The PDK used here is IHP SG13G2 with a modified .lib file: the timing, capacitance and power values were changed, while the .lef, .gds and wire RC files are unchanged. All results below are for the modified .lib, and differ from what the original PDK gives.

==> config.mk <==
export PLATFORM = ihp-sg13g2
export DESIGN_NAME = fall_monitor_flat
export DESIGN_NICKNAME = d
export VERILOG_FILES = /design/src/rtl/fall_monitor_if.sv /design/src/rtl/fall_monitor.sv /design/src/flat_wrapper.sv
export SDC_FILE = /design/constraint.sdc
export NUM_CORES = 1
export LEC_CHECK = 0
export ABC_AREA = 1
export BUFFER_PORTS_ARGS = -buffer_cell sg13g2_buf_2
export CAP_MARGIN = 20
export CORE_MARGIN = 35
export CORE_UTILIZATION = 35
export CTS_CLUSTER_DIAMETER = 150
export DETAILED_ROUTE_END_ITERATION = 7
export LIB_FILES = /design/modified/sg13g2_stdcell_typ_1p20V_25C.lib
export PLACE_DENSITY = 0.65
export SLEW_MARGIN = 20
export SYNTH_ARGS = -nofsm -noshare
export SYNTH_HDL_FRONTEND = slang
export SYNTH_SLANG_ARGS = --single-unit
==> constraint.sdc <==
create_clock -name clk -period 2.3 [get_ports clk]
set_clock_uncertainty 0.2 [all_clocks]
set_input_delay 0.46 -clock clk [delete_from_list [all_inputs] [get_ports clk]]
set_output_delay 0.46 -clock clk [all_outputs]
set_load 0.05 [all_outputs]
==> src/rtl/fall_monitor_if.sv <==
// Sample/alarm bundle between the accelerometer front end and the fall monitor.
// The front end drives samples and acknowledge; the monitor returns its status.
interface fall_monitor_if #(
  parameter int DATA_W  = 32,
  parameter int COUNT_W = 8
);
  logic [DATA_W-1:0]  smv_in;
  logic               smv_valid;
  logic               act_int;
  logic               ack;
  logic               alarm;
  logic               observing;
  logic [1:0]         state_o;
  logic [COUNT_W-1:0] fall_count;

  modport master (
    output smv_in, smv_valid, act_int, ack,
    input  alarm, observing, state_o, fall_count
  );

  modport slave (
    input  smv_in, smv_valid, act_int, ack,
    output alarm, observing, state_o, fall_count
  );
endinterface

==> src/rtl/fall_monitor.sv <==
// Fall detector: N consecutive impact hits, a stillness window, then a latched alarm until ack.
// Optional FALL_MONITOR_ABORT_EN: any activity during the window cancels it immediately.
//
// state   | meaning
// IDLE    | waiting for the first over-threshold sample
// IMPACT  | counting consecutive valid hits
// OBSERVE | stillness window running (prescaler + tick counter)
// ALARM   | fall confirmed, held until ack
module fall_monitor #(
  parameter int                 DATA_W      = 32,
  parameter logic [DATA_W-1:0]  IMPACT_THR  = DATA_W'(32'h6000),
  parameter int                 IMPACT_CNT  = 3,
  parameter int                 TICK_DIV    = 10_000,
  parameter int                 STILL_TICKS = 5,
  parameter int                 COUNT_W     = 8
) (
  input  logic          clk,
  input  logic          reset,
  fall_monitor_if.slave bus
);

  localparam int PRE_W = $clog2(TICK_DIV);

  typedef enum logic [1:0] {
    ST_IDLE    = 2'd0,
    ST_IMPACT  = 2'd1,
    ST_OBSERVE = 2'd2,
    ST_ALARM   = 2'd3
  } state_t;

  state_t             r_state;
  state_t             w_next;
  logic [3:0]         r_hit_cnt;
  logic [PRE_W-1:0]   r_pre;
  logic [7:0]         r_tick;
  logic [COUNT_W-1:0] r_fall_cnt;

  logic w_hit;
  logic w_pre_tc;
  logic w_final;
  logic w_last_hit;

  assign w_hit      = bus.smv_valid && (bus.smv_in > IMPACT_THR);
  assign w_pre_tc   = (r_pre == PRE_W'(TICK_DIV - 1));
  assign w_final    = w_pre_tc && (r_tick == 8'(STILL_TICKS - 1));
  assign w_last_hit = ((r_hit_cnt + 4'd1) == 4'(IMPACT_CNT));

  always_ff @(posedge clk) begin
    if (reset) r_state <= ST_IDLE;
    else       r_state <= w_next;
  end

  always_comb begin
    w_next = r_state;
    case (r_state)
      ST_IDLE: begin
        if (w_hit) w_next = (IMPACT_CNT == 1) ? ST_OBSERVE : ST_IMPACT;
      end
      ST_IMPACT: begin
        if (bus.smv_valid) begin
          if (!w_hit)          w_next = ST_IDLE;
          else if (w_last_hit) w_next = ST_OBSERVE;
        end
      end
      ST_OBSERVE: begin
`ifdef FALL_MONITOR_ABORT_EN
        if (bus.act_int)  w_next = ST_IDLE;
        else if (w_final) w_next = ST_ALARM;
`else
        if (w_final) w_next = bus.act_int ? ST_IDLE : ST_ALARM;
`endif
      end
      ST_ALARM: begin
        if (bus.ack) w_next = ST_IDLE;
      end
      default: w_next = ST_IDLE;
    endcase
  end

  always_comb begin
    bus.alarm      = (r_state == ST_ALARM);
    bus.observing  = (r_state == ST_OBSERVE);
    bus.state_o    = r_state;
    bus.fall_count = r_fall_cnt;
  end

  // Window counters stay at zero outside OBSERVE, so entry always starts a fresh window.
  always_ff @(posedge clk) begin
    if (reset) begin
      r_hit_cnt  <= '0;
      r_pre      <= '0;
      r_tick     <= '0;
      r_fall_cnt <= '0;
    end else begin
      case (r_state)
        ST_IDLE:   r_hit_cnt <= w_hit ? 4'd1 : 4'd0;
        ST_IMPACT: if (bus.smv_valid) r_hit_cnt <= w_hit ? r_hit_cnt + 4'd1 : 4'd0;
        default:   r_hit_cnt <= '0;
      endcase

      if (r_state == ST_OBSERVE && w_next == ST_OBSERVE) begin
        if (w_pre_tc) begin
          r_pre  <= '0;
          r_tick <= r_tick + 8'd1;
        end else begin
          r_pre  <= r_pre + PRE_W'(1);
        end
      end else begin
        r_pre  <= '0;
        r_tick <= '0;
      end

      if (r_state == ST_OBSERVE && w_next == ST_ALARM && r_fall_cnt != '1)
        r_fall_cnt <= r_fall_cnt + COUNT_W'(1);
    end
  end

endmodule

==> src/flat_wrapper.sv <==
// flat-port wrapper written by rule: the top's interface ports become plain ports
module fall_monitor_flat 
#(
  parameter int                 DATA_W      = 32,
  parameter logic [DATA_W-1:0]  IMPACT_THR  = DATA_W'(32'h6000),
  parameter int                 IMPACT_CNT  = 3,
  parameter int                 TICK_DIV    = 10_000,
  parameter int                 STILL_TICKS = 5,
  parameter int                 COUNT_W     = 8
)
  (clk, reset, bus_smv_in, bus_smv_valid, bus_act_int, bus_ack, bus_alarm, bus_observing, bus_state_o, bus_fall_count);
  fall_monitor_if #(.DATA_W(DATA_W), .COUNT_W(COUNT_W)) bus_i ();
  input  logic clk;
  input  logic reset;
  input wire logic [$bits(bus_i.smv_in)-1:0] bus_smv_in;
  input wire logic [$bits(bus_i.smv_valid)-1:0] bus_smv_valid;
  input wire logic [$bits(bus_i.act_int)-1:0] bus_act_int;
  input wire logic [$bits(bus_i.ack)-1:0] bus_ack;
  output wire logic [$bits(bus_i.alarm)-1:0] bus_alarm;
  output wire logic [$bits(bus_i.observing)-1:0] bus_observing;
  output wire logic [$bits(bus_i.state_o)-1:0] bus_state_o;
  output wire logic [$bits(bus_i.fall_count)-1:0] bus_fall_count;
  assign bus_i.smv_in = bus_smv_in;
  assign bus_i.smv_valid = bus_smv_valid;
  assign bus_i.act_int = bus_act_int;
  assign bus_i.ack = bus_ack;
  assign bus_alarm = bus_i.alarm;
  assign bus_observing = bus_i.observing;
  assign bus_state_o = bus_i.state_o;
  assign bus_fall_count = bus_i.fall_count;
  fall_monitor #(.DATA_W(DATA_W), .IMPACT_THR(IMPACT_THR), .IMPACT_CNT(IMPACT_CNT), .TICK_DIV(TICK_DIV), .STILL_TICKS(STILL_TICKS), .COUNT_W(COUNT_W)) u_core (.clk(clk), .reset(reset), .bus(bus_i));
endmodule
==> ihp-sg13g2_excerpts/config.mk <==
# Excerpt of ihp-sg13g2/config.mk
# The design's config.mk overrides what is set with ?=.
export DONT_USE_CELLS += \
sg13g2_lgcp_1 \
sg13g2_sighold \
sg13g2_slgcp_1 \
sg13g2_dfrbp_2
export MIN_ROUTING_LAYER    ?= Metal2
export MAX_ROUTING_LAYER    ?= Metal5
==> ihp-sg13g2_excerpts/tech.lef <==
# Excerpt of ihp-sg13g2/lef/sg13g2_tech.lef
LAYER Metal1
  TYPE ROUTING ;
  DIRECTION HORIZONTAL ;
  PITCH 0.42 ;
  WIDTH 0.16 ;
END Metal1
LAYER Metal2
  TYPE ROUTING ;
  DIRECTION VERTICAL ;
  PITCH 0.48 ;
  WIDTH 0.20 ;
END Metal2
LAYER Metal3
  TYPE ROUTING ;
  DIRECTION HORIZONTAL ;
  PITCH 0.42 ;
  WIDTH 0.20 ;
END Metal3
LAYER Metal4
  TYPE ROUTING ;
  DIRECTION VERTICAL ;
  PITCH 0.48 ;
  WIDTH 0.20 ;
END Metal4
LAYER Metal5
  TYPE ROUTING ;
  DIRECTION HORIZONTAL ;
  PITCH 0.42 ;
  WIDTH 0.20 ;
END Metal5
# Excerpt of ihp-sg13g2/lef/sg13g2_stdcell.lef
SITE CoreSite
  CLASS CORE ;
  SIZE 0.48 BY 3.78 ;
END CoreSite
==> ihp-sg13g2_excerpts/setRC.tcl <==
# Excerpt of ihp-sg13g2/setRC.tcl
# kohm/um and pF/um, for estimates until the routed wires are extracted.
set_layer_rc -layer Metal2 -resistance 2.53519E-03 -capacitance 1.69121E-04
set_layer_rc -layer Metal3 -resistance 1.54329E-03 -capacitance 1.82832E-04
set_layer_rc -layer Metal4 -resistance 6.31424E-04 -capacitance 1.66454E-04
set_layer_rc -layer Metal5 -resistance 6.84051E-04 -capacitance 8.57431E-05
set_wire_rc -signal -resistance 2.07259E-03 -capacitance 1.73072E-04
set_wire_rc -clock -resistance 2.48603E-03 -capacitance 1.44812E-04
==> ihp-sg13g2_excerpts/modified/cells.lib <==
/* modified .lib (not the original values) */
/* An excerpt, not the whole library; the values are the modified ones that the flow read. Cells:
   for some kinds of gate, the type with the most total area after synthesis of run 1. It also
   covers part of the worst setup path after synthesis of run 1. Some of that path's arcs have their
   delay table, with only the index points near the path's slews and loads. The other tables are
   samples, cut to their first index points. Other cells, attributes and tables are omitted. */
/* /design/modified/sg13g2_stdcell_typ_1p20V_25C.lib (modified) */
library (sg13g2_stdcell_typ_1p20V_25C) {
  delay_model : table_lookup;
  capacitive_load_unit (1,pf);
  leakage_power_unit : "1pW";
  time_unit : "1ns";
  voltage_unit : "1V";
  input_threshold_pct_fall : 50;
  input_threshold_pct_rise : 50;
  nom_voltage : 1.2;
  output_threshold_pct_fall : 50;
  output_threshold_pct_rise : 50;
  slew_lower_threshold_pct_fall : 20;
  slew_lower_threshold_pct_rise : 20;
  slew_upper_threshold_pct_fall : 80;
  slew_upper_threshold_pct_rise : 80;
  power_lut_template (POWER_7x7ds1) {
    variable_1 : input_transition_time;
    variable_2 : total_output_net_capacitance;
  }
  lu_table_template (TIMING_DELAY_7x7ds1) {
    variable_1 : input_net_transition;
    variable_2 : total_output_net_capacitance;
  }
  power_lut_template (passive_POWER_7x1ds1) {
    variable_1 : input_transition_time;
  }
  cell (sg13g2_a21oi_1) {
    area : 9.072;
    cell_leakage_power : 161.413;
    pin (Y) {
      direction : "output";
      function : "!((A1*A2)+B1)";
      max_capacitance : 0.3;
      timing () {
        related_pin : "A1";
        timing_sense : negative_unate;
        timing_type : combinational;
        cell_rise (TIMING_DELAY_7x7ds1) {
          index_1 ("0.0186, 0.0966");
          index_2 ("0.001, 0.0234, 0.039");
          values ( \
            "0.0698962, 0.266267, 0.400417", \
            "0.108245, 0.314631, 0.449412" \
          );
        }
      }
    }
    pin (A1) {
      direction : "input";
      capacitance : 0.00322489;
    }
    pin (A2) {
      direction : "input";
      capacitance : 0.00326295;
    }
    pin (B1) {
      direction : "input";
      capacitance : 0.00307977;
    }
  }
  cell (sg13g2_and3_1) {
    area : 12.7008;
    cell_leakage_power : 199.46;
    pin (X) {
      direction : "output";
      function : "(A*B*C)";
      max_capacitance : 0.3;
      timing () {
        related_pin : "A";
        timing_sense : positive_unate;
        timing_type : combinational;
        cell_rise (TIMING_DELAY_7x7ds1) {
          index_1 ("0.0186, 0.0966, 0.174");
          index_2 ("0.001, 0.0234, 0.039");
          values ( \
            "0.0907994, 0.167163, 0.211566", \
            "0.122917, 0.199796, 0.24449", \
            "0.146297, 0.224727, 0.269443" \
          );
        }
      }
    }
    pin (A) {
      direction : "input";
      capacitance : 0.00289072;
    }
    pin (B) {
      direction : "input";
      capacitance : 0.00286643;
    }
    pin (C) {
      direction : "input";
      capacitance : 0.00287563;
    }
  }
  cell (sg13g2_buf_8) {
    area : 23.5872;
    cell_leakage_power : 748.105;
    pin (X) {
      direction : "output";
      function : "A";
      max_capacitance : 2.4;
      timing () {
        related_pin : "A";
        timing_sense : positive_unate;
        timing_type : combinational;
        cell_rise (TIMING_DELAY_7x7ds1) {
          index_1 ("0.0186, 0.0966, 0.174");
          index_2 ("0.001, 0.1872");
          values ( \
            "0.0575465, 0.132572", \
            "0.0964889, 0.172726", \
            "0.121824, 0.200084" \
          );
        }
      }
    }
    pin (A) {
      direction : "input";
      capacitance : 0.0118208;
    }
  }
  cell (sg13g2_dfrbpq_1) {
    area : 48.9888;
    cell_leakage_power : 888.298;
    pin (Q) {
      direction : "output";
      function : "IQ";
      max_capacitance : 0.3;
      timing () {
        related_pin : "CLK";
        timing_sense : non_unate;
        timing_type : rising_edge;
        cell_rise (TIMING_DELAY_7x7ds1) {
          index_1 ("0.0186, 0.0966");
          index_2 ("0.039, 0.0648, 0.108, 0.18");
          values ( \
            "0.378767, 0.481541, 0.652486, 0.937309", \
            "0.433482, 0.535744, 0.706802, 0.991807" \
          );
        }
      }
    }
    pin (CLK) {
      direction : "input";
      capacitance : 0.00351749;
      internal_power () {
        rise_power (passive_POWER_7x1ds1) {
          index_1 ("0.0186, 0.0966");
          values ( \
            "0.00839557, 0.00810198" \
          );
        }
      }
    }
    pin (D) {
      direction : "input";
      capacitance : 0.00180292;
    }
    pin (RESET_B) {
      direction : "input";
      capacitance : 0.00646006;
    }
    ff (IQ,IQN) {
      clear : "RESET_B'";
      clocked_on : "CLK";
      next_state : "D";
    }
  }
  cell (sg13g2_inv_1) {
    area : 5.4432;
    cell_leakage_power : 101.435;
    pin (Y) {
      direction : "output";
      function : "!(A)";
      max_capacitance : 0.3;
      timing () {
        related_pin : "A";
        timing_sense : negative_unate;
        timing_type : combinational;
        cell_fall (TIMING_DELAY_7x7ds1) {
          index_1 ("0.0186, 0.0966, 0.174, 0.3294, 0.6408");
          index_2 ("0.001, 0.0234");
          values ( \
            "0.0200826, 0.0728697", \
            "0.040081, 0.119028", \
            "0.0509109, 0.153414", \
            "0.0646078, 0.204868", \
            "0.083392, 0.280873" \
          );
        }
      }
      internal_power () {
        related_pin : "A";
        rise_power (POWER_7x7ds1) {
          index_1 ("0.0186, 0.0966, 0.174");
          index_2 ("0.001, 0.0234");
          values ( \
            "0.00135135, 0.00173775", \
            "0.00135095, 0.00152266", \
            "0.00151425, 0.00147308" \
          );
        }
      }
    }
    pin (A) {
      direction : "input";
      capacitance : 0.00278143;
    }
  }
  cell (sg13g2_nand2_2) {
    area : 10.8864;
    cell_leakage_power : 231.257;
    pin (Y) {
      direction : "output";
      function : "!(A*B)";
      max_capacitance : 0.6;
      timing () {
        related_pin : "A";
        timing_sense : negative_unate;
        timing_type : combinational;
        cell_rise (TIMING_DELAY_7x7ds1) {
          index_1 ("0.0186, 0.0966");
          index_2 ("0.001, 0.0468");
          values ( \
            "0.0310761, 0.131774", \
            "0.0592373, 0.196615" \
          );
        }
      }
    }
    pin (A) {
      direction : "input";
      capacitance : 0.00603895;
    }
    pin (B) {
      direction : "input";
      capacitance : 0.00617018;
    }
  }
  cell (sg13g2_nor2_1) {
    area : 7.2576;
    cell_leakage_power : 97.0205;
    pin (Y) {
      direction : "output";
      function : "!(A+B)";
      max_capacitance : 0.3;
      internal_power () {
        related_pin : "B";
        rise_power (POWER_7x7ds1) {
          index_1 ("0.0186, 0.0966, 0.174");
          index_2 ("0.001, 0.0234");
          values ( \
            "0.00223291, 0.00265055", \
            "0.00214952, 0.00239736", \
            "0.00230356, 0.00237525" \
          );
        }
      }
    }
    pin (A) {
      direction : "input";
      capacitance : 0.00386166;
    }
    pin (B) {
      direction : "input";
      capacitance : 0.00370721;
    }
  }
  cell (sg13g2_nor2_2) {
    area : 10.8864;
    pin (Y) {
      direction : "output";
      function : "!(A+B)";
      max_capacitance : 0.3;
      timing () {
        related_pin : "B";
        timing_sense : negative_unate;
        timing_type : combinational;
        cell_fall (TIMING_DELAY_7x7ds1) {
          index_1 ("0.0186, 0.0966");
          index_2 ("0.001, 0.0234");
          values ( \
            "0.016596, 0.0399927", \
            "0.032452, 0.0731218" \
          );
        }
      }
    }
    pin (A) {
      direction : "input";
      capacitance : 0.00737022;
    }
    pin (B) {
      direction : "input";
      capacitance : 0.00711749;
    }
  }
  cell (sg13g2_nor4_2) {
    area : 21.7728;
    pin (Y) {
      direction : "output";
      function : "!(A+B+C+D)";
      max_capacitance : 0.6;
      timing () {
        related_pin : "B";
        timing_sense : negative_unate;
        timing_type : combinational;
        cell_rise (TIMING_DELAY_7x7ds1) {
          index_1 ("0.0186, 0.0966");
          index_2 ("0.001, 0.0468");
          values ( \
            "0.0893777, 0.320216", \
            "0.110688, 0.342643" \
          );
        }
      }
    }
    pin (A) {
      direction : "input";
      capacitance : 0.00731378;
    }
    pin (B) {
      direction : "input";
      capacitance : 0.00726079;
    }
    pin (C) {
      direction : "input";
      capacitance : 0.00720352;
    }
    pin (D) {
      direction : "input";
      capacitance : 0.00702814;
    }
  }
  cell (sg13g2_tiehi) {
    area : 7.2576;
    cell_leakage_power : 59.2274;
    pin (L_HI) {
      direction : "output";
      function : "1";
    }
  }
  cell (sg13g2_xnor2_1) {
    area : 14.5152;
    cell_leakage_power : 171.395;
    pin (Y) {
      direction : "output";
      function : "!(A^B)";
      max_capacitance : 0.3;
      timing () {
        related_pin : "A";
        timing_sense : non_unate;
        timing_type : combinational;
        cell_rise (TIMING_DELAY_7x7ds1) {
          index_1 ("0.0186, 0.0966, 0.174");
          index_2 ("0.001, 0.0234, 0.039");
          values ( \
            "0.070171, 0.240475, 0.356488", \
            "0.1057, 0.281972, 0.398454", \
            "0.127771, 0.317813, 0.435301" \
          );
        }
      }
    }
    pin (A) {
      direction : "input";
      capacitance : 0.00652128;
    }
    pin (B) {
      direction : "input";
      capacitance : 0.00590244;
    }
  }
}
Results with the modified .lib:
# Word-level counts from Yosys, hierarchy flattened
# Index checks and enable logic that the tools add are counted.
# totals
register_bits	36
latch_bits	0
ramBits	0
mem_bits_ro	0
input_bits	37
output_inout_bits	12
word_cells	41
mem_count	0
# op_classes
n_addsub	4
n_mul	0
n_div	0
magnitude_cmp	1
n_eq_ne	10
shifts	0
muxes	12
bitwise_logic	1
n_reduce_logical	8
# op_table
op	n
32-bit by 15-bit greater-than comparator with 1-bit output, second input constant	1
8-bit by 1-bit adder with 8-bit output, second input constant	2
14-bit by 1-bit adder with 14-bit output, second input constant	1
14-bit equality test, second input constant	1
2-bit two-way mux	7
2-bit equality test, second input constant	4
8-bit by 3-bit equality test with 1-bit output, second input constant	1
4-bit two-way mux	2
8-bit inequality test, second input constant	1
2-bit case mux with 4 select lines	1
4-bit case mux with 2 select lines	1
1-bit logical AND	5
4-bit by 1-bit adder with 4-bit output, second input constant	1
4-bit by 2-bit equality test with 1-bit output, second input constant	1
3-bit OR reduction	1
2-bit by 1-bit equality test with 1-bit output, second input constant	1
2-bit logical NOT	1
2-bit inequality test, second input constant	1
2-bit OR reduction	1
1-bit two-way mux	1
1-bit NOT	1

# Logic depth before layout (Yosys ltp)
# Gate-level depths: netlist of run 1.
# logic_depth
ltp_word	10
mapped_depth	15
mapped_depth_nobuf	15

# Worst setup path before layout of run 1
# OpenSTA, ideal clock, no wires.
# synth_path
path_kind	flip-flop to flip-flop
start	reg u_core.r_state[1], in the netlist u_core.bus.state_o[1]
end	reg u_core.r_pre[10]
setup_ps	176
t_arrival_ps	1812
t_required_ps	1924
setup_slack_ps	111
path_stages_with_launch	13
path_buffers	1
path_cell_list	dfrbpq_1 inv_2 nor2_1 inv_1 nor2_1 inv_1 nor4_2 nor2b_1 nand2_2 nor2_2 nand2_2 buf_8 nor3_2
# synth_between
word_cells_on_any_way	15
classes_between	eq/ne (4); mux (7); bitwise (1); reduce/logical (3)
# synth_lines
element	line	source
start: declaration	fall_monitor.sv:31	state_t r_state;
start signal: assignment	fall_monitor.sv:50	else r_state <= w_next;
2-bit equality test (*)	n/a	
net bus_observing	flat_wrapper.sv:20	output wire logic [$bits(bus_i.observing)-1:0] bus_observing;
2-bit case mux with 4 select lines	fall_monitor.sv:55	case (r_state)
2-bit equality test	fall_monitor.sv:101	if (r_state == ST_OBSERVE && w_next == ST_OBSERVE) begin
1-bit logical AND (*)	fall_monitor.sv:101	
1-bit NOT (no source line) (*)	n/a	
3-bit OR reduction (no source line) (*)	n/a	
end signal: assignment	fall_monitor.sv:106	r_pre <= r_pre + PRE_W'(1);
end: declaration	fall_monitor.sv:34	logic [PRE_W-1:0] r_pre;
# Mark *: on every way through the listed nets, which the timed path passes. The rest lies on a longest branch.
# A chain may end at the register's enable or synchronous reset.

# Worst setup path after layout of run 1
# layout_path
start	reg u_core.r_state[1], in the netlist u_core.bus.state_o[1]
end	reg u_core.r_tick[4]
# layout_between
elab_chain_cells	8
word_cells_on_any_way	15
classes_between	eq/ne (4); mux (7); bitwise (1); reduce/logical (3)
# layout_rtl
element	line	source
2-bit two-way mux	fall_monitor.sv:62	else if (w_last_hit) w_next = ST_OBSERVE;
2-bit two-way mux	fall_monitor.sv:61	if (!w_hit) w_next = ST_IDLE;
2-bit two-way mux	fall_monitor.sv:60	if (bus.smv_valid) begin
2-bit case mux with 4 select lines	fall_monitor.sv:55	
2-bit equality test	fall_monitor.sv:101	
1-bit logical AND (*)	fall_monitor.sv:101	
1-bit NOT (no source line) (*)	n/a	
2-bit OR reduction (no source line) (*)	n/a	
end signal: assignment	fall_monitor.sv:104	r_tick <= r_tick + 8'd1;
end: declaration	fall_monitor.sv:35	logic [7:0] r_tick;
# Mark *: on every way between the ends. The rest lies on a longest branch, timed or not.

# Use of the excerpt's cells after synthesis of run 1
# synth_cells_by_type
cell_type	n	area_um2
dfrbpq_1	36	1763.6
nor2_1	50	362.9
inv_1	52	283.0
xnor2_1	16	232.2
nor2_2	16	174.2
nand2_2	12	130.6
nor4_2	6	130.6
a21oi_1	7	63.5
buf_8	1	23.6
and3_1	1	12.7
tiehi	1	7.3
other types (12)	86	896.2
total	284	4080.4

# Worst setup path after synthesis of run 1, arc by arc
# OpenSTA, ideal clock, no wires.
# synth_launch
path_kind	flip-flop to flip-flop
launch_clock_arrival_ns	0.0000
# synth_path_arcs
cell_type	pins	edge_in_out	input_slew_ns	load_pF	cell_delay_ns
dfrbpq_1	CLK -> Q	rise -> rise	0.0000	0.0705	0.4911
inv_2	A -> Y	rise -> fall	0.4173	0.0114	0.0964
nor2_1	B -> Y	fall -> rise	0.0786	0.0528	0.3065
inv_1	A -> Y	rise -> fall	0.3831	0.0111	0.1357
nor2_1	B -> Y	fall -> rise	0.1031	0.0066	0.0808
inv_1	A -> Y	rise -> fall	0.0728	0.0111	0.0660
nor4_2	B -> Y	fall -> rise	0.0500	0.0126	0.1566
nor2b_1	A -> Y	rise -> fall	0.1488	0.0059	0.0597
nand2_2	A -> Y	fall -> rise	0.0416	0.0073	0.0547
nor2_2	B -> Y	rise -> fall	0.0445	0.0123	0.0365
nand2_2	B -> Y	fall -> rise	0.0378	0.0460	0.1517
buf_8	A -> X	rise -> rise	0.1636	0.0730	0.1486
nor3_2	C -> Y	rise -> fall	0.0560	0.0018	0.0280
# synth_capture
t_arrival_ns	1.8123
t_required_ns	1.9236
setup_slack_ns	0.1113

Results with the modified .lib:
==> flow_metrics.tcl, run 1 <==
set metrics [dict create \
    vias 1850 \
    grt_pass1_vias 1907 \
    hold_depth 2 \
    relSlewSlack_pct 91.0 \
    min_period_ns 1.94 \
    holdPathEnd "u_core.r_tick[2]$_SDFFE_PP0P_" \
    switchingPower_uw 221 \
    setup.worst_path.start_class "register" \
    drc 0 \
    ys_ff_latch 36 \
    whs_ns 0.205 \
    synth-simple-area-share_pct 39.2 \
    switching_share_pct 20.2 \
    slowest_delay_ns 0.37 \
    drv_fanout 0 \
    r2r_start "u_core.bus.state_o[1]$_SDFF_PP0_" \
    mostFrequentLayoutCell "buf_2" \
    syn_area_mm2 0.00408 \
    place_ws_ns 0.201 \
    reg2reg_to "u_core.r_tick[4]$_SDFFE_PP0P_" \
    cpMaxStageDelayCell "dfrbpq_1" \
    yosys.area.top_type_share_pct 43.2 \
    worst_pin_slew_ns 0.225 \
    post-route-period-util_pct 84.3 \
    intPower_uw 874 \
    grt_setup_unrepaired "no" \
    start_util_pct 37.2 \
    path_class "register to register" \
    synth_top_area_cell "dfrbpq_1" \
    die_y_um 178 \
    clock_tree.root_cell "buf_4" \
    arrival_ns 1.83 \
    cts_resized 0 \
    synth-main-ff-cell "dfrbpq_1" \
    p_comb_share_pct 6.4 \
    synth-compound-area-share_pct 2.62 \
    synth_xor_area_share_pct 5.69 \
    regToRegSetupSlack_ns 0.36 \
    insertion_delay_ns 0.26 \
    n_tap_cell 0 \
    final_antenna_net_count 0 \
    drtIter0Drc 40 \
    status "completed" \
    peakVddDrop_v 0.00253 \
    seqPwrFrac_pct 59.1 \
    avgSynthCellArea_um2 14.4 \
    power.leakage_nw 416 \
    nets 416 \
    synth_comb_area_leader "simple AND/OR/NAND/NOR gates" \
    crit_required_ns 2.19 \
    rows 27 \
    place_hpwl_um 6170 \
    gr-total-overflow 0 \
    drv_cap 0 \
    rr_worst_depth 12 \
    firstDrtPassIters 4 \
    grt_max_degree 9 \
    setup_viol 0 \
    boundaryPins 49 \
    clk_pin_slew_worst_paths_ns 0.05 \
    via_per_inst 4.86 \
    holdBufCountCts 0 \
    fmaxAchievable_ghz 0.516 \
    clkSinkCount 36 \
    cts.htree.levels 3 \
    antenna_found_initial 0 \
    final_cell_mix "buf_2 (54), inv_1 (52), nor2_1 (50)" \
    p_clk_share_pct 34.5 \
    ys_types 23 \
    cts_max_path_buffers 2 \
    coreArea_mm2 0.0110 \
    min_from "u_core.r_tick[2]$_SDFFE_PP0P_" \
    cts_tree "built" \
    post-cts-setup-buffer-count 0 \
    numCtsBuffers 9 \
    die-area_mm2 0.0317 \
    worstPathMaxFanout 8 \
    yosysWarnings 1 \
    diodes 0 \
    hp-class "register to register" \
    synthCells 284 \
    wire_per_inst_um 19.5 \
    power.density_mw_per_mm2 222 \
    die_x_um 178 \
    gp_congestion 0.590 \
    area_growth_pct 20.8 \
    fin_ws_ns 0.361 \
    synthMuxAreaShare_pct 0 \
    crit_path_end_kind "register" \
    hold_violations 0 \
    grt_pass1_wl_um 11200 \
    drive_gt1_share_pct 32.0 \
    path_cells "inv_2 -> nor2_1 -> inv_1 -> nor2_1 -> inv_1 -> nor4_2 -> nor2b_1 -> nand2_2 -> nor2_2 -> nand2_2 -> buf_1 -> nor3_1" \
    grtUsageTotal_pct 3.18 \
    seq_area_frac_synth_pct 43.2 \
    synth_area_leaders "dfrbpq_1 (43%), nor2_1 (8.9%), inv_1 (6.9%)" \
    routed_wl_um 7420 \
    setup_tns_ns 0 \
    slew_viol_final 0 \
    port_buffers 48 \
]
Yosys cell counts (3+ instances only):
master / count
a21oi_1: 7
a22oi_1: 4
dfrbpq_1: 36
inv_1: 52
inv_2: 5
nand2_1: 10
nand2_2: 12
nor2_1: 50
nor2_2: 16
nor2b_1: 12
nor2b_2: 3
nor3_1: 27
nor3_2: 16
nor4_1: 5
nor4_2: 6
xnor2_1: 16
kinds of logic (layout without fill, tap and decap cells):
family / after synthesis / after routing
and+or+nand+nor: 159 / 159
buffers and inverters: 61 / 123
DFF: 36 / 36
xor gates and xnor gates: 16 / 16
AOI/OAI and AO/OA: 11 / 11
other: 1 / 36
worst max-delay path by stage:
stage | from | endpoint | cells past startpoint
3_3_place_gp | bus_smv_in[20] | u_core.r_tick[2]$_SDFFE_PP0P_ | 13
4_1_cts | u_core.bus.state_o[1]$_SDFF_PP0_ | u_core.r_tick[4]$_SDFFE_PP0P_ | 12
6_report | u_core.bus.state_o[1]$_SDFF_PP0_ | u_core.r_tick[4]$_SDFFE_PP0P_ | 12
5_1_grt | u_core.bus.state_o[1]$_SDFF_PP0_ | u_core.r_tick[1]$_SDFFE_PP0P_ | 12
2_1_floorplan | u_core.bus.state_o[1]$_SDFF_PP0_ | u_core.r_pre[10]$_SDFF_PP0_ | 12
3_5_place_dp | bus_smv_in[24] | u_core.r_tick[4]$_SDFFE_PP0P_ | 13
power groups by stage:
stage                     Sequential (mW)  Combinational, mW  Clock [mW]
after floorplan                     0.659             0.0342           0
after global placement              0.656             0.0681           0
after detailed placement            0.656             0.0688           0
after CTS                           0.647             0.0692       0.388
after global routing                0.647             0.0757       0.414
final                               0.647             0.0697       0.378
worst max-delay path, delay by kind of cell (launching register included):
family | cells | cell delay, ns
buf+inv | 4 | 0.48
flops | 1 | 0.37
simple gates | 8 | 0.73
per-stage QoR:
stage               total power, mW  utilization (%)  cell area, um2  std cells
floorplan                     0.693                -            4330        319
global placement              0.724             43.4            4760        368
detailed placement            0.725             43.4            4760        368
CTS                            1.10             44.9            4930        381
global route                   1.14             44.9            4930        381
finish                         1.10             44.9            4930        381
layout make-up:
cell class | count | area (um2)
inverter | 58 | 330
tie | 36 | 261
clock buffer | 13 | 167
timing repair buffer | 52 | 468
sequential | 36 | 1760
fill | 695 | 6040
multi-input combinational | 186 | 1940
sequential cells by signal, summed over array words and instances, names as in the netlist:
register / count
u_core.bus.fall_count: 8
u_core.r_tick: 8
u_core.r_hit_cnt: 4
u_core.r_pre: 14
u_core.bus.state_o: 2
per-layer routing:
| metal | vias up | global-route usage [%] | routed length, um |
|---|---|---|---|
| Metal1 | 1067 | - | - |
| Metal2 | 769 | 6.68 | 3450 |
| Metal3 | 14 | 6.05 | 3910 |
| Metal4 | 0 | 0 | 62 |
| Metal5 | - | 0 | 0 |
No activity file was read; power rests on OpenSTA's default activity.
==> run 2: changes to the inputs <==
PLACE_DENSITY = 0.67   (was 0.65)
clock period = 1.6 ns   (was 2.3 ns; I/O delays follow)
Results with the modified .lib:
==> flow_metrics.tcl, run 2 (synthesis gave the netlist of run 1 again) <==
set metrics [dict create \
    port_buffers 48 \
    clkSinkCount 36 \
    wire_per_inst_um 18.9 \
    hp-class "input pin to register" \
    place_hpwl_um 6890 \
    insertion_delay_ns 0.27 \
    firstDrtPassIters 4 \
    start_util_pct 37.2 \
    crit_required_ns 1.50 \
    cts_tree "built" \
    grt_pass1_wl_um 12800 \
    reg2reg_to "u_core.r_tick[4]$_SDFFE_PP0P_" \
    drtIter0Drc 70 \
    drive_gt1_share_pct 40.8 \
    holdBufCountCts 0 \
    postPlaceCellArea_mm2 0.00526 \
    rr_worst_depth 11 \
    drv_cap 0 \
    largest-register "u_core.r_pre" \
    grt_setup_unrepaired "yes" \
    worstPathMaxFanout 8 \
    antenna_found_initial 0 \
    diodes 0 \
    grt_max_degree 9 \
    via_per_inst 4.63 \
    power.leakage_nw 375 \
    cp-endpoint "u_core.r_tick[4]$_SDFFE_PP0P_" \
    status "finished, violations left" \
    setup.worst_path.start_class "register" \
    grtUsageTotal_pct 3.66 \
    p_total_mw 1.61 \
    fin_ws_ns -0.137 \
    boundaryPins 49 \
    min_from "reset" \
    n_tap_cell 0 \
    peakVddDrop_v 0.00279 \
    layout.cells.non_filler 449 \
    path_class "register to register" \
    vias 2077 \
    die_y_um 178 \
    arrival_ns 1.64 \
    gp_congestion 0.597 \
    final_area_mm2 0.00574 \
    place_ws_ns -0.195 \
    violations "negative setup slack" \
    drv_fanout 0 \
    rows 27 \
    nets 481 \
    largest_reg_flops 14 \
    setup_viol 30 \
    post-route-period-util_pct 109 \
    slew_viol_final 0 \
    gr-total-overflow 0 \
    grt_pass1_vias 2128 \
    r2r_start "u_core.r_pre[10]$_SDFF_PP0_" \
    routed_wl_um 8510 \
    min_period_ns 1.74 \
    clock_tree.root_cell "buf_4" \
    mostFrequentLayoutCell "buf_1" \
    die-area_mm2 0.0317 \
    crit_start "u_core.r_pre[10]$_SDFF_PP0_" \
    drc 0 \
    dpl.cell_count 425 \
    die_x_um 178 \
    fmaxAchievable_ghz 0.576 \
    worst_pin_slew_ns 0.225 \
    coreArea_mm2 0.0110 \
    hold_violations 0 \
    relSlewSlack_pct 91.0 \
    regToRegSetupSlack_ns -0.14 \
    crit_path_end_kind "register" \
    power.density_mw_per_mm2 280 \
    final_cell_mix "buf_1 (59), buf_2 (57), inv_1 (48)" \
    cts.htree.levels 3 \
    final_antenna_net_count 0 \
    cts_max_path_buffers 2 \
    clk_pin_slew_worst_paths_ns 0.05 \
    area_growth_pct 40.7 \
    numCtsBuffers 9 \
]
==> run 2: what timing repair did <==
item	in CTS	in global routing
cloned	0	0
pin swaps	12	14
endpoints found under the hold margin	0	0
resized for setup	32	10
endpoints found under the setup margin	31	31
setup buffers	3	6
==> run 2: where the power goes <==
group | internal [mW] | switching (mW)
sequential | 0.927 | 0.00259
combinational | 0.0491 | 0.0653
clock | 0.292 | 0.273
==> run 2: how the worst min path moves through the flow <==
stage,end,slack [ns],depth (start not counted)
after floorplan,u_core.r_tick[2]$_SDFFE_PP0P_,0.17,2
after global placement,u_core.bus.fall_count[1]$_SDFFE_PP0P_,0.20,2
after detailed placement,u_core.bus.fall_count[1]$_SDFFE_PP0P_,0.21,2
after CTS,u_core.bus.fall_count[2]$_SDFFE_PP0P_,0.06,2
after global routing,u_core.bus.fall_count[2]$_SDFFE_PP0P_,0.05,2
final,u_core.bus.fall_count[4]$_SDFFE_PP0P_,0.08,2
==> run 2: worst max-delay path, cell delays in order, from the launching register on <==
cell and delay (ns):
dfrbpq_2 0.28, inv_4 0.03, nor4_2 0.16, nand2_2 0.14, buf_4 0.11, nor4_2 0.15
nor2b_1 0.07, nand2_2 0.06, nor2_2 0.04, nand2_2 0.15, buf_8 0.15, nor3_2 0.03
==> run 2: area by class of cell <==
| cell class | instances | area (um2) |
|---|---|---|
| Tie cell | 36 | 261 |
| Clock inverter | 3 | 16.3 |
| Inverter | 58 | 347 |
| Multi-Input combinational cell | 186 | 2160 |
| Sequential cell | 36 | 1790 |
| Clock buffer | 13 | 167 |
| Timing Repair Buffer | 117 | 1010 |
| Fill cell | 651 | 5230 |
==> run 2: metal layers <==
layer / GRT usage [%] / vias up / wire, um
Metal5: 0 / - / 0
Metal2: 8.45 / 847 / 4290
Metal3: 6.39 / 22 / 4110
Metal1: - / 1208 / -
Metal4: 0 / 0 / 105
==> run 2: metrics by stage <==
step,hold slack [ns],TNS (ns),util (%)
after CTS,0.0605,-2.89,51.6
final,0.0814,-2.99,52.3
after global routing,0.0549,-5.50,52.3
after detailed placement,0.207,-3.96,47.9
after floorplan,0.171,-3.31,-
after global placement,0.200,-2.61,47.9
==> run 3: changes to the inputs <==
CTS_BUF_LIST = sg13g2_buf_16   (was not set)
PLACE_DENSITY = 0.65   (was 0.67)
clock period = 2.1 ns   (was 1.6 ns; I/O delays follow)
Results with the modified .lib:
==> flow_metrics.tcl, run 3 (synthesis gave the netlist of run 1 again) <==
set metrics [dict create \
    status "completed" \
    r2r_start "u_core.r_pre[0]$_SDFF_PP0_" \
    die-area_mm2 0.0317 \
    area_growth_pct 27.7 \
    drive_gt1_share_pct 30.8 \
    fmaxAchievable_ghz 0.540 \
    setup_viol 0 \
    power.density_mw_per_mm2 344 \
    top_layer_used "Metal4" \
    numCtsBuffers 9 \
    die_x_um 178 \
    drv_fanout 0 \
    wire_per_inst_um 19.7 \
    grt_setup_unrepaired "no" \
    grt_pass1_vias 1913 \
    arrival_ns 1.66 \
    cts_tree "built" \
    cts.htree.levels 3 \
    port_buffers 48 \
    diodes 0 \
    wl_metal2_um 3560 \
    min_from "u_core.r_tick[2]$_SDFFE_PP0P_" \
    boundaryPins 49 \
    rr_worst_depth 12 \
    mostFrequentLayoutCell "inv_1" \
    nets 418 \
    final_cell_mix "inv_1 (56), nor2_1 (49), buf_2 (49)" \
    regToRegSetupSlack_ns 0.25 \
    holdPathEnd "u_core.r_tick[2]$_SDFFE_PP0P_" \
    setup_tns_ns 0 \
    grt_max_degree 9 \
    via_per_inst 4.86 \
    clock_tree.root_cell "buf_16" \
    final_util_pct 47.5 \
    vias 1861 \
    cts_max_path_buffers 2 \
    wl_metal4_um 36 \
    holdBufCountCts 0 \
    hold_depth 2 \
    dr_wl_metal3_um 3960 \
    path_class "register to register" \
    rows 27 \
    hold_violations 0 \
    cts_resized 0 \
    relSlewSlack_pct 90.9 \
    crit_required_ns 1.91 \
    slew_viol_final 0 \
    crit_start "u_core.r_pre[0]$_SDFF_PP0_" \
    largest-register "u_core.r_pre" \
    gp_congestion 0.593 \
    min_period_ns 1.85 \
    place_hpwl_um 6370 \
    final_antenna_net_count 0 \
    crit_path_end_kind "register" \
    worstPathMaxFanout 8 \
    nFillCells 659 \
    drc 0 \
    gr-total-overflow 0 \
    clk_pin_slew_worst_paths_ns 0.02 \
    antenna_found_initial 0 \
    firstDrtPassIters 4 \
    post-cts-setup-buffer-count 0 \
    multi_input_area_mm2 0.00194 \
    hp-class "register to register" \
    reg2reg_to "u_core.r_pre[0]$_SDFF_PP0_" \
    peakVddDrop_v 0.00567 \
    insertion_delay_ns 0.18 \
    routed_wl_um 7560 \
    setup.worst_path.start_class "register" \
    clkSinkCount 36 \
    n_tap_cell 0 \
    drv_cap 0 \
    start_util_pct 37.2 \
    seq_area_mm2 0.00176 \
    die_y_um 178 \
    largest_reg_flops 14 \
    post-route-period-util_pct 88.2 \
    worst_pin_slew_ns 0.229 \
    grtUsageTotal_pct 3.28 \
    grt_pass1_wl_um 11500 \
    coreArea_mm2 0.0110 \
    power.leakage_nw 411 \
    drtIter0Drc 60 \
]
run 3: cell count changes in the layout (fill, tap and decap cells not counted), sizes merged:
cell,delta
buf,-67
inv,+1
run 3: metrics by stage:
step / worst slack (ns) / instances / area [um2] / power [mW] / hold slack, ns
floorplan: 0.0628 / 319 / 4340 / 0.759 / 0.171
global placement: 0.176 / 370 / 4780 / 0.793 / 0.187
detailed placement: 0.120 / 370 / 4780 / 0.795 / 0.194
CTS: 0.215 / 383 / 5210 / 1.81 / 0.204
global route: 0.0600 / 383 / 5210 / 1.85 / 0.214
finish: 0.248 / 383 / 5210 / 1.79 / 0.200
run 3: power breakdown:
part / total, mW / switching (mW) / internal, mW
logic: 0.0767 / 0.0435 / 0.0332
registers: 0.713 / 0.00376 / 0.710
clock network: 1.00 / 0.297 / 0.707
run 3: how the worst max path moves through the flow:
stage	end	slack, ns
after detailed placement	u_core.r_pre[0]$_SDFF_PP0_	0.12
after floorplan	u_core.r_pre[10]$_SDFF_PP0_	0.06
after CTS	u_core.r_pre[0]$_SDFF_PP0_	0.21
after global routing	u_core.bus.fall_count[5]$_SDFFE_PP0P_	0.06
after global placement	u_core.r_tick[6]$_SDFFE_PP0P_	0.18
final	u_core.r_pre[0]$_SDFF_PP0_	0.25
run 3: area by class of cell:
| type | count | area share (%) |
|---|---|---|
| repair buffers | 54 | 9.23 |
| inverters | 58 | 6.34 |
| tie cells | 36 | 5.02 |
| clock buffers | 9 | 7.84 |
| multi-input cells | 186 | 37.3 |
| clock inverters | 4 | 0.418 |
| flip-flops and latches | 36 | 33.9 |
run 3: critical path, stage by stage (launching register included):
cell and delay (ns):
dfrbpq_1 0.30, nand2_2 0.19, nor2_2 0.08, inv_1 0.05, nor2_2 0.06, inv_2 0.07, nor4_2 0.19, nor2b_1 0.07
nand2_2 0.06, nor2_2 0.04, nand2_2 0.07, buf_1 0.22, nor3_1 0.07
run 3: layer usage:
metal,track usage [%],up-vias
Metal5,0,-
Metal2,6.71,771
Metal3,6.39,12
Metal4,0,0
Metal1,-,1078
